File: src/rtl/uart_rx_ctrl.sv
// uart_rx_ctrl: receive sequencer for baud generator, external shift register and frame buffer.
// Optional parity stage between DATA and STOP: define UART_RX_CTRL_PARITY_EN.
module uart_rx_ctrl #(
   parameter int DATA_BITS   = 8,
   parameter int SYNC_STAGES = 2,
   parameter int CNT_WIDTH   = $clog2(DATA_BITS+1)
) (
   input  logic                 clk,
   input  logic                 rst,
   input  logic                 enable,
   input  logic                 rx,
   input  logic                 baud_tick,
   output logic                 baud_rst,
   output logic                 bit_strobe,
   output logic                 bit_value,
   input  logic [DATA_BITS-1:0] frame_in,
   output logic [DATA_BITS-1:0] data_out,
   output logic                 data_valid,
   input  logic                 data_ready,
   output logic                 frame_err,
   output logic                 start_glitch,
   output logic                 parity_err,
   output logic                 overrun,
   input  logic                 clr_overrun,
   output logic                 busy
);
   typedef enum logic [2:0] {IDLE, START, DATA, PARITY, STOP} state_t;
   state_t state, state_n;
   logic [SYNC_STAGES-1:0] sync;
   logic [CNT_WIDTH-1:0] cnt;
   logic rx_s, rx_q, tk, last, bad, deliver;

   assign rx_s     = sync[SYNC_STAGES-1];
   assign tk       = enable && baud_tick;
   assign last     = cnt == CNT_WIDTH'(DATA_BITS-1);
   assign baud_rst = state == IDLE;
   assign busy     = state != IDLE;
   assign deliver  = tk && state == STOP && rx_s && !bad;

`ifdef UART_RX_CTRL_PARITY_EN
   localparam state_t AFTER_DATA = PARITY;
   logic par, par_bad;
   assign bad = par_bad;
   // par accumulates the data bits; a correct even-parity bit equals it
   always_ff @(posedge clk or negedge rst)
      if (!rst) begin
         par        <= 1'b0;
         par_bad    <= 1'b0;
         parity_err <= 1'b0;
      end else begin
         parity_err <= tk && state == PARITY && rx_s != par;
         if (state == START) begin
            par     <= 1'b0;
            par_bad <= 1'b0;
         end else if (tk && state == DATA)
            par <= par ^ rx_s;
         else if (tk && state == PARITY)
            par_bad <= rx_s != par;
      end
`else
   localparam state_t AFTER_DATA = STOP;
   assign bad        = 1'b0;
   assign parity_err = 1'b0;
`endif

   always_ff @(posedge clk or negedge rst)
      if (!rst) state <= IDLE;
      else state <= state_n;

   always_comb begin
      state_n = state;
      if (!enable) state_n = IDLE;
      else
         case (state)
            IDLE:    if (rx_q && !rx_s) state_n = START;
            START:   if (baud_tick) state_n = rx_s ? IDLE : DATA;
            DATA:    if (baud_tick && last) state_n = AFTER_DATA;
            PARITY:  if (baud_tick) state_n = STOP;
            STOP:    if (baud_tick) state_n = IDLE;
            default: state_n = IDLE;
         endcase
   end

   always_ff @(posedge clk or negedge rst)
      if (!rst) begin
         sync         <= '1;
         rx_q         <= 1'b1;
         cnt          <= '0;
         bit_strobe   <= 1'b0;
         bit_value    <= 1'b1;
         frame_err    <= 1'b0;
         start_glitch <= 1'b0;
         data_out     <= '0;
         data_valid   <= 1'b0;
         overrun      <= 1'b0;
      end else begin
         sync         <= {sync[SYNC_STAGES-2:0], rx};
         rx_q         <= rx_s;
         cnt          <= state == START ? '0 : (tk && state == DATA) ? cnt + 1'b1 : cnt;
         bit_strobe   <= tk && state == DATA;
         if (tk && state == DATA) bit_value <= rx_s;
         frame_err    <= tk && state == STOP && !rx_s;
         start_glitch <= tk && state == START && rx_s;
         // a frame is accepted only when the buffer is empty or being read this cycle
         if (deliver && (!data_valid || data_ready)) begin
            data_out   <= frame_in;
            data_valid <= 1'b1;
         end else if (data_valid && data_ready)
            data_valid <= 1'b0;
         overrun <= (deliver && data_valid && !data_ready) || (overrun && !clr_overrun);
      end
endmodule

File: config.mk
export PLATFORM = asap7
export DESIGN_NAME = uart_rx_ctrl
export DESIGN_NICKNAME = d
export VERILOG_FILES = /design/src/rtl/uart_rx_ctrl.sv
export SDC_FILE = /design/constraint.sdc
export NUM_CORES = 1
export LEC_CHECK = 0
export BUFFER_PORTS_ARGS = -buffer_cell BUFx2_ASAP7_75t_R
export CAP_MARGIN = 40
export CORE_UTILIZATION = 32
export CORNER = TC
export CTS_CLUSTER_SIZE = 20
export DETAILED_ROUTE_END_ITERATION = 7
export SYNTH_ARGS = -nofsm -noshare
export SYNTH_HDL_FRONTEND = slang
export SYNTH_SLANG_ARGS = --single-unit
File: constraint.sdc
# times in ps, capacitances in fF
create_clock -name clk -period 320 [get_ports clk]
set_input_delay 32 -clock clk [delete_from_list [all_inputs] [get_ports clk]]
set_output_delay 32 -clock clk [all_outputs]
set_load 2 [all_outputs]
==> flow_metrics.env, run 1 <==
export IMPL_viasPerCell=5.01
export IMPL_synth_seq_area_share_pct=53.9
export IMPL_hold_ws_ps=3.49
export IMPL_fin_cells=234
export IMPL_synth_area_um2=16.9
export IMPL_initial_utilization_pct=33.2
export IMPL_postCtsSetupBuffers=0
export IMPL_ant_nets=0
export IMPL_cp_start_kind="flip-flop"
export IMPL_firstDrtPassIters=2
export IMPL_syn2layout_area_growth_pct=32.5
export IMPL_rsz0062_at_grt="no"
export IMPL_dieHeight_um=9.26
export IMPL_cts_sinks=24
export IMPL_power_density_mw_per_mm2=5990
export IMPL_p_int_mw=0.0914
export IMPL_drive_above_1_share_pct=37.9
export IMPL_ir_worst_vdd_mv=1.54
export IMPL_fin_skew_ps=4.25
export IMPL_yosysWarningCount=1
export IMPL_slew_headroom_pct=57.9
export IMPL_setup_worst_path_start="state[1]"
export IMPL_ctsHoldBuffers=14
export IMPL_tns_ps=0
export IMPL_hold_viol=0
export IMPL_clock_latency_ps=48
export IMPL_synth_cell_types=21
export IMPL_routed_wl_um=296
export IMPL_combPwrFrac_pct=21.8
export IMPL_cp_end_kind="flip-flop"
export IMPL_r2r_start="state[1]"
export IMPL_dp_slack_ps=34.6
export IMPL_worstPathMaxFanout=16
export IMPL_fin_crit_sh_pct=91.5
export IMPL_ctsRootBufferMaster="BUFx2"
export IMPL_routabilityCongestion=0.492
export IMPL_grt_pass1_vias=1118
export IMPL_worst_slack_ps=27.3
export IMPL_placed_cells=217
export IMPL_clockPowerShare_pct=25.8
export IMPL_hp_start="baud_tick"
export IMPL_synthCells=115
export IMPL_cts_made_buffers=3
export IMPL_globalRoute_totalOverflow=0
export IMPL_drv_slew=0
export IMPL_cp_required_ps=352
export IMPL_period_minus_slack_ps=293
export IMPL_totalPowerFinal_mw=0.134
export IMPL_io_pins=32
export IMPL_avgSynthCellArea_um2=0.147
export IMPL_grt_max_degree=25
export IMPL_critical_path_class="reg -> reg"
export IMPL_die_w_um=9.26
export IMPL_p_switching_mw=0.0425
export IMPL_fmax_mhz=3420
export IMPL_fin_area_um2=22.4
export IMPL_post_dp_cell_area_um2=21.1
export IMPL_max_cap_violations=0
export IMPL_grt_usage_pct=4.49
export IMPL_core_um2=50.8
export IMPL_outcome="finished, final reports clean"
export IMPL_cts_resized=0
export IMPL_drtIter0Drc=18
export IMPL_cts_tree="done"
export IMPL_port_buffers=30
export IMPL_power_frac_seq_pct=52.4
export IMPL_min_delay_path_class="in -> reg"
export IMPL_drc=0
export IMPL_place_hpwl_um=225
export IMPL_tightestPinTransition_ps=135
export IMPL_grt_first_pass_wirelength_um=509
export IMPL_ys_ff_latch=24
export IMPL_fin_util_pct=44.0
export IMPL_avgRoutedWirePerCell_um=1.26
export IMPL_setup_violations_final=0
export IMPL_placementRows=26
export IMPL_p_sw_share_pct=31.8
export IMPL_dieArea_um2=85.8
export IMPL_arrival_ps=325
export IMPL_p_leak_nw=15.7
export IMPL_clk_pin_slew_ps=38
export IMPL_dr_total_vias=1172
export IMPL_cts_buffer_depth=2
export IMPL_h_tree_depth=1
export IMPL_num_antenna_cells=0
export IMPL_nets=199
[sequential cells by signal, summed over array words and instances, names as in the netlist]
name,cells
state,3
data_valid,1
data_out,8
bit_value,1
start_glitch,1
frame_err,1
sync,2
bit_strobe,1
overrun,1
rx_q,1
cnt,4
[cell families (layout without fill, tap and decap cells)]
group                  after synthesis  count (layout)  share of synthesized area, %
buffers and inverters               33              77                          11.3
XOR/XNOR                             3               3                          2.85
flip-flops                          24              24                          53.9
other                                2              25                         0.518
AND/OR/NAND/NOR                     36              36                          21.0
AO/OA/AOI/OAI                       17              17                          10.4
[critical path, stage by stage (launching register included)]
cell         delay, ps
DFFASRHQNx1         75
NAND2x2             15
OR5x1               59
AO21x1              71
NAND2x1             28
OA21x2              25
[synthesized netlist by cell type]
master / count / share of area, %
OAI21x1: 5 / 3.5
AO21x1: 3 / 1.6
NAND2x2: 1 / 0.86
TIEHIx1: 1 / 0.26
OR3x1: 2 / 1.0
NOR2x1: 5 / 2.6
OR4x1: 2 / 1.2
AND5x2: 1 / 1.7
AND5x1: 1 / 0.69
DFFASRHQNx1: 24 / 54
OR5x1: 1 / 0.69
OA21x2: 9 / 5.4
AND3x1: 3 / 1.6
BUFx2: 2 / 0.86
AND2x2: 5 / 2.6
INVx1: 27 / 7.0
XNOR2x2: 3 / 2.8
BUFx6f: 4 / 3.5
AND4x1: 3 / 1.8
TIELOx1: 1 / 0.26
NAND2x1: 12 / 6.2
[power groups by stage]
| stage | sequential (mW) | combinational [mW] | clock, mW |
|---|---|---|---|
| detailed placement | 0.0726 | 0.0263 | 0 |
| floorplan | 0.0720 | 0.0166 | 0 |
| CTS | 0.0702 | 0.0294 | 0.0358 |
| global route | 0.0705 | 0.0310 | 0.0377 |
| finish | 0.0702 | 0.0292 | 0.0345 |
| global placement | 0.0725 | 0.0262 | 0 |
[cell usage in the layout (no fill, tap or decap)]
cell type / instances
AND2x2: 5
AND3x1: 3
AND4x1: 3
AND5x1: 1
AND5x2: 1
AO21x1: 3
BUFx2: 47
BUFx3: 3
DFFASRHQNx1: 24
INVx1: 27
NAND2x1: 12
NAND2x2: 1
NOR2x1: 5
OA21x2: 9
OAI21x1: 5
OR3x1: 2
OR4x1: 2
OR5x1: 1
TIEHIx1: 24
TIELOx1: 1
XNOR2x2: 3
[cell type report]
| class | instances | area (µm²) |
|---|---|---|
| Clock buffer | 3 | 0.219 |
| Fill cell | 281 | 28.4 |
| Inverter | 27 | 1.18 |
| Multi-Input combinational cell | 56 | 5.79 |
| Sequential cell | 24 | 9.10 |
| Tap cell | 52 | 1.52 |
| Tie cell | 25 | 1.09 |
| Timing Repair Buffer | 47 | 3.47 |
[path summary, 6_finish.rpt]
kind,to,cells past startpoint,slack [ps]
min in group asynchronous,data_out[2],2,10
max in group asynchronous,sync[0],2,252
hold / removal,start_glitch,2,3
setup reg to reg,data_out[6],5,27
setup / recovery,data_out[6],5,27
hold reg to reg,sync[1],1,46
[layer usage]
layer | vias up | GRT usage [%] | wire (µm)
M3 | 60 | 9.02 | 143
M2 | 638 | 9.63 | 119
M6 | 0 | 0 | 0
M5 | 0 | 1.33 | 12
M4 | 14 | 1.94 | 22
M7 | - | 0 | 0
M1 | 460 | - | -
Note: power is estimated with default switching activity, not from simulation.
==> run 2: changes to the inputs <==
--- a/config.mk
+++ b/config.mk
@@ -5,12 +5,14 @@
 export SDC_FILE = /design/constraint.sdc
 export NUM_CORES = 1
 export LEC_CHECK = 0
-export BUFFER_PORTS_ARGS = -buffer_cell BUFx2_ASAP7_75t_R
+export BUFFER_PORTS_ARGS = -buffer_cell BUFx3_ASAP7_75t_R
 export CAP_MARGIN = 40
 export CORE_UTILIZATION = 32
 export CORNER = TC
 export CTS_CLUSTER_SIZE = 20
 export DETAILED_ROUTE_END_ITERATION = 7
+export MAX_ROUTING_LAYER = M5
+export SLEW_MARGIN = 20
 export SYNTH_ARGS = -nofsm -noshare
 export SYNTH_HDL_FRONTEND = slang
 export SYNTH_SLANG_ARGS = --single-unit
==> run 2 against run 1 <==
  * Sequential share of layout area is 1.4 points lower
  * Largest cell class unchanged
  * Critical endpoint is now data_out[5]
  * Global-route usage is 1.3 points higher
  * Worst hold slack better by 0.12 ps
  * Sequential cell count stayed put
  * Register-to-register slack better by 3 ps
  * Worst setup slack better by 2.8 ps
  * Wire length is 0.34% higher
  * First-iteration DRC count is 33% lower
  * Cell area is 3.6% higher
  * Non-clock buffer count is 5 higher
==> flow_metrics.env, run 2 (synthesis gave the netlist of run 1 again) <==
export IMPL_routabilityCongestion=0.541
export IMPL_cts_made_buffers=3
export IMPL_routed_wl_um=297
export IMPL_largest_register_ffs=8
export IMPL_core_um2=50.8
export IMPL_grt_pass1_vias=1148
export IMPL_grt_use_m3_pct=8.70
export IMPL_worst_slack_ps=30.1
export IMPL_num_antenna_cells=0
export IMPL_m2_usage_pct=10.1
export IMPL_grt_usage_pct=5.77
export IMPL_hold_viol=0
export IMPL_cts_tree="done"
export IMPL_cp_end_kind="flip-flop"
export IMPL_fin_crit_sh_pct=90.6
export IMPL_cp_start_kind="flip-flop"
export IMPL_cts_sinks=24
export IMPL_dr_total_vias=1186
export IMPL_initial_utilization_pct=33.2
export IMPL_port_buffers=30
export IMPL_syn2layout_area_growth_pct=37.2
export IMPL_r2r_start="state[1]"
export IMPL_combPwrFrac_pct=23.9
export IMPL_cts_resized=0
export IMPL_holdPathEnd="data_valid"
export IMPL_slew_headroom_pct=58.4
export IMPL_clk_pin_slew_ps=37
export IMPL_final_cell_mix="BUFx3, INVx1, DFFASRHQNx1, TIEHIx1, BUFx2"
export IMPL_worstPathMaxFanout=16
export IMPL_reg2reg_setup_slack_ps=30
export IMPL_nets=204
export IMPL_p_leak_nw=17.5
export IMPL_dieHeight_um=9.26
export IMPL_drive_above_1_share_pct=39.6
export IMPL_fin_area_um2=23.2
export IMPL_hold_ws_ps=3.61
export IMPL_cp_required_ps=352
export IMPL_place_hpwl_um=217
export IMPL_tightestPinTransition_ps=133
export IMPL_top_regs="data_out: 8 flops, cnt: 4 flops, state: 3 flops"
export IMPL_io_pins=32
export IMPL_postCtsSetupBuffers=0
export IMPL_final_common_cell="BUFx3"
export IMPL_p_sw_share_pct=31.2
export IMPL_ant_nets=0
export IMPL_h_tree_depth=1
export IMPL_dp_slack_ps=35.0
export IMPL_period_minus_slack_ps=290
export IMPL_post_dp_cell_area_um2=21.6
export IMPL_grt_max_degree=17
export IMPL_fin_skew_ps=4.23
export IMPL_die_w_um=9.26
export IMPL_cts_buffer_depth=2
export IMPL_clock_latency_ps=48
export IMPL_fmax_mhz=3450
export IMPL_fin_util_pct=45.6
export IMPL_max_cap_violations=0
export IMPL_multi_input_area_um2=5.79
export IMPL_avgRoutedWirePerCell_um=1.24
export IMPL_min_delay_path_class="in -> reg"
export IMPL_rsz0062_at_grt="no"
export IMPL_globalRoute_totalOverflow=0
export IMPL_tns_ps=0
export IMPL_use_m4_pct=1.56
export IMPL_grt_first_pass_wirelength_um=502
export IMPL_ir_worst_vdd_mv=2.03
export IMPL_viasPerCell=4.96
export IMPL_ctsRootBufferMaster="BUFx2"
export IMPL_regMostFlops="data_out"
export IMPL_placed_cells=217
export IMPL_power_density_mw_per_mm2=5920
export IMPL_dieArea_um2=85.8
export IMPL_critical_path_class="reg -> reg"
export IMPL_placementRows=26
export IMPL_clockPowerShare_pct=25.0
export IMPL_firstDrtPassIters=2
export IMPL_fillers=270
export IMPL_seq_area_um2=9.10
export IMPL_arrival_ps=322
export IMPL_p_switching_mw=0.0427
export IMPL_top_usage_layer="M2"
export IMPL_drv_slew=0
export IMPL_drc=0
export IMPL_drtIter0Drc=12
export IMPL_hp_start="data_ready"
export IMPL_setup_worst_path_start="state[1]"
export IMPL_p_int_mw=0.0944
export IMPL_fin_cells=239
export IMPL_worst_r2r_cell_count=5
export IMPL_totalPowerFinal_mw=0.137
export IMPL_setup_violations_final=0
export IMPL_outcome="finished, final reports clean"
export IMPL_reg2reg_to="data_out[5]"
export IMPL_holdPathStages=3
export IMPL_power_frac_seq_pct=51.2
-- run 2: cell types whose count changed in the layout (fill, tap and decap cells not counted), sizes merged --
cell  previous run  this run
BUF             50        55
-- run 2: area by class of cell --
cell class	instances	share of cell area, %
Tap cell	52	6.55
Clock buffer	3	0.944
Timing Repair Buffer	52	18.4
Multi-Input combinational cell	56	25.0
Sequential cell	24	39.3
Tie cell	25	4.72
Inverter	27	5.10
-- run 2: what timing repair did --
action                                  CTS  global route
endpoints found under the setup margin    0             0
hold buffers                             19             0
hold endpoints to repair                 37             0
-- run 2: worst max-delay path, stage by stage (launching register included) --
cell	delay (ps)
DFFASRHQNx1	74
NAND2x2	16
OR5x1	59
AO21x1	71
NAND2x1	28
OA21x2	25
-- run 2: worst max path at each step --
stage / to / slack (ps)
after floorplan: data_out[5] / 54
after global placement: data_out[3] / 39
after detailed placement: data_out[6] / 35
after CTS: data_out[6] / 30
after global routing: data_out[3] / 22
final: data_out[5] / 30
-- run 2: power groups by stage --
stage	logic, mW	registers [mW]	clock network [mW]
detailed placement	0.0289	0.0725	0
global route	0.0345	0.0704	0.0374
floorplan	0.0166	0.0720	0
finish	0.0327	0.0702	0.0342
global placement	0.0288	0.0725	0
CTS	0.0329	0.0702	0.0358
-- run 2: metal layers --
layer  vias up  wire, µm
M2         645       121
M6           0         0
M3          59       142
M7           -         0
M4          12        23
M1         470         -
M5           0         9
==> run 3: changes to the inputs <==
--- a/config.mk
+++ b/config.mk
@@ -7,11 +7,14 @@
 export LEC_CHECK = 0
 export BUFFER_PORTS_ARGS = -buffer_cell BUFx3_ASAP7_75t_R
 export CAP_MARGIN = 40
+export CELL_PAD_IN_SITES_DETAIL_PLACEMENT = 1
+export CELL_PAD_IN_SITES_GLOBAL_PLACEMENT = 2
 export CORE_UTILIZATION = 32
 export CORNER = TC
 export CTS_CLUSTER_SIZE = 20
 export DETAILED_ROUTE_END_ITERATION = 7
 export MAX_ROUTING_LAYER = M5
+export PLACE_DENSITY_LB_ADDON = 0.1
 export SLEW_MARGIN = 20
 export SYNTH_ARGS = -nofsm -noshare
 export SYNTH_HDL_FRONTEND = slang
==> run 3 against run 2 <==
  * Combinational power rose by 2%
  * Clock power grew 39%
  * Highest routed layer unchanged
  * Largest power group unchanged
  * Global-route usage is 0.67 points higher
  * Clock skew up 1.4 ps
==> flow_metrics.env, run 3 (synthesis gave the netlist of run 1 again) <==
export IMPL_outcome="finished, final reports clean"
export IMPL_io_pins=32
export IMPL_cts_buffer_depth=2
export IMPL_avgRoutedWirePerCell_um=1.35
export IMPL_cts_tree="done"
export IMPL_min_delay_path_class="in -> reg"
export IMPL_fillers=353
export IMPL_period_minus_slack_ps=295
export IMPL_ctsHoldBuffers=21
export IMPL_combPwrFrac_pct=22.1
export IMPL_final_cell_mix="BUFx3, INVx1, DFFASRHQNx1, TIEHIx1, BUFx2"
export IMPL_placementRows=26
export IMPL_wl_m4_um=11
export IMPL_ant_nets=0
export IMPL_initial_utilization_pct=33.2
export IMPL_clk_pin_slew_ps=43
export IMPL_port_buffers=30
export IMPL_multi_input_area_um2=5.79
export IMPL_cp_required_ps=353
export IMPL_grt_first_pass_wirelength_um=560
export IMPL_clock_latency_ps=50
export IMPL_dr_total_vias=1185
export IMPL_nets=206
export IMPL_dieHeight_um=9.26
export IMPL_drv_slew=0
export IMPL_postCtsSetupBuffers=0
export IMPL_dp_slack_ps=31.5
export IMPL_die_w_um=9.26
export IMPL_cp_end_kind="flip-flop"
export IMPL_largest_register_ffs=8
export IMPL_drc=0
export IMPL_core_um2=50.8
export IMPL_drive_above_1_share_pct=40.5
export IMPL_worst_slack_ps=24.8
export IMPL_grt_usage_pct=6.43
export IMPL_ir_worst_vdd_mv=1.53
export IMPL_tightestPinTransition_ps=136
export IMPL_cts_resized=0
export IMPL_fmax_mhz=3390
export IMPL_cts_sinks=24
export IMPL_cts_made_buffers=3
export IMPL_setup_violations_final=0
export IMPL_tns_ps=0
export IMPL_seq_area_um2=9.10
export IMPL_syn2layout_area_growth_pct=39.1
export IMPL_p_switching_mw=0.0456
export IMPL_power_frac_seq_pct=46.5
export IMPL_dieArea_um2=85.8
export IMPL_worstPathMaxFanout=16
export IMPL_final_common_cell="BUFx3"
export IMPL_globalRoute_totalOverflow=0
export IMPL_routabilityCongestion=0.509
export IMPL_fin_crit_sh_pct=92.2
export IMPL_fin_skew_ps=5.63
export IMPL_place_hpwl_um=245
export IMPL_regMostFlops="data_out"
export IMPL_hold_ws_ps=6.19
export IMPL_clockPowerShare_pct=31.4
export IMPL_critical_path_class="reg -> reg"
export IMPL_grt_max_degree=21
export IMPL_routed_wl_um=327
export IMPL_p_leak_nw=17.9
export IMPL_ctsRootBufferMaster="BUFx2"
export IMPL_slew_headroom_pct=57.4
export IMPL_viasPerCell=4.90
export IMPL_totalPowerFinal_mw=0.151
export IMPL_max_cap_violations=0
export IMPL_top_regs="data_out: 8 flops, cnt: 4 flops, state: 3 flops"
export IMPL_drtIter0Drc=11
export IMPL_hold_viol=0
export IMPL_power_density_mw_per_mm2=6410
export IMPL_arrival_ps=328
export IMPL_rsz0062_at_grt="no"
export IMPL_p_int_mw=0.105
export IMPL_dr_wl_m3_um=169
export IMPL_num_antenna_cells=0
export IMPL_h_tree_depth=1
export IMPL_p_sw_share_pct=30.3
export IMPL_grt_pass1_vias=1188
export IMPL_cp_start_kind="flip-flop"
export IMPL_firstDrtPassIters=2
export IMPL_wl_m2_um=134
==> run 3: cell types whose count changed in the layout (fill, tap and decap cells not counted), sizes merged <==
cell  change
BUF       +3
==> run 3: metal layers <==
| layer | part of all wire, % | vias to the layer above | track usage [%] |
|---|---|---|---|
| M1 | - | 475 | - |
| M2 | 41 | 651 | 10.5 |
| M3 | 52 | 44 | 10.7 |
| M4 | 3.4 | 15 | 1.23 |
| M5 | 3.4 | 0 | 1.48 |
| M6 | 0 | 0 | - |
| M7 | 0 | - | - |
==> run 3: worst paths after layout <==
kind	from	end	slack [ps]	cells past startpoint
max in group asynchronous	rst	cnt[0]	232	5
min in group asynchronous	rst	sync[1]	15	4
hold / removal	rx	sync[0]	6	3
setup reg to reg	state[1]	data_out[2]	25	5
hold reg to reg	sync[0]	sync[1]	45	1
setup / recovery	state[1]	data_out[2]	25	5
==> run 3: stage by stage <==
stage	cell area [µm²]	instances	util [%]
final	23.5	242	46.2
after global routing	23.5	242	46.2
after CTS	23.5	242	46.2
after detailed placement	21.6	217	42.5
after global placement	21.6	217	42.5
after floorplan	17.9	138	-
==> run 3: critical path, cell delays in order (launching register included) <==
cell	delay (ps)
DFFASRHQNx1	77
NAND2x2	16
OR5x1	59
AO21x1	71
NAND2x1	27
OA21x2	25
==> run 3: final cells by class <==
type | count | share of cell area (%)
tie cells | 25 | 4.66
flip-flops and latches | 24 | 38.7
clock buffers | 4 | 1.68
repair buffers | 54 | 18.8
multi-input cells | 56 | 24.6
well taps | 52 | 6.46
inverters | 27 | 5.03
==> run 3: power groups by stage <==
| stage | Clock, mW | Combinational [mW] | Sequential (mW) |
|---|---|---|---|
| 2_1_floorplan | 0 | 0.0166 | 0.0720 |
| 5_1_grt | 0.0504 | 0.0350 | 0.0704 |
| 6_report | 0.0474 | 0.0332 | 0.0701 |
| 3_5_place_dp | 0 | 0.0292 | 0.0725 |
| 4_1_cts | 0.0485 | 0.0336 | 0.0701 |
| 3_3_place_gp | 0 | 0.0290 | 0.0725 |
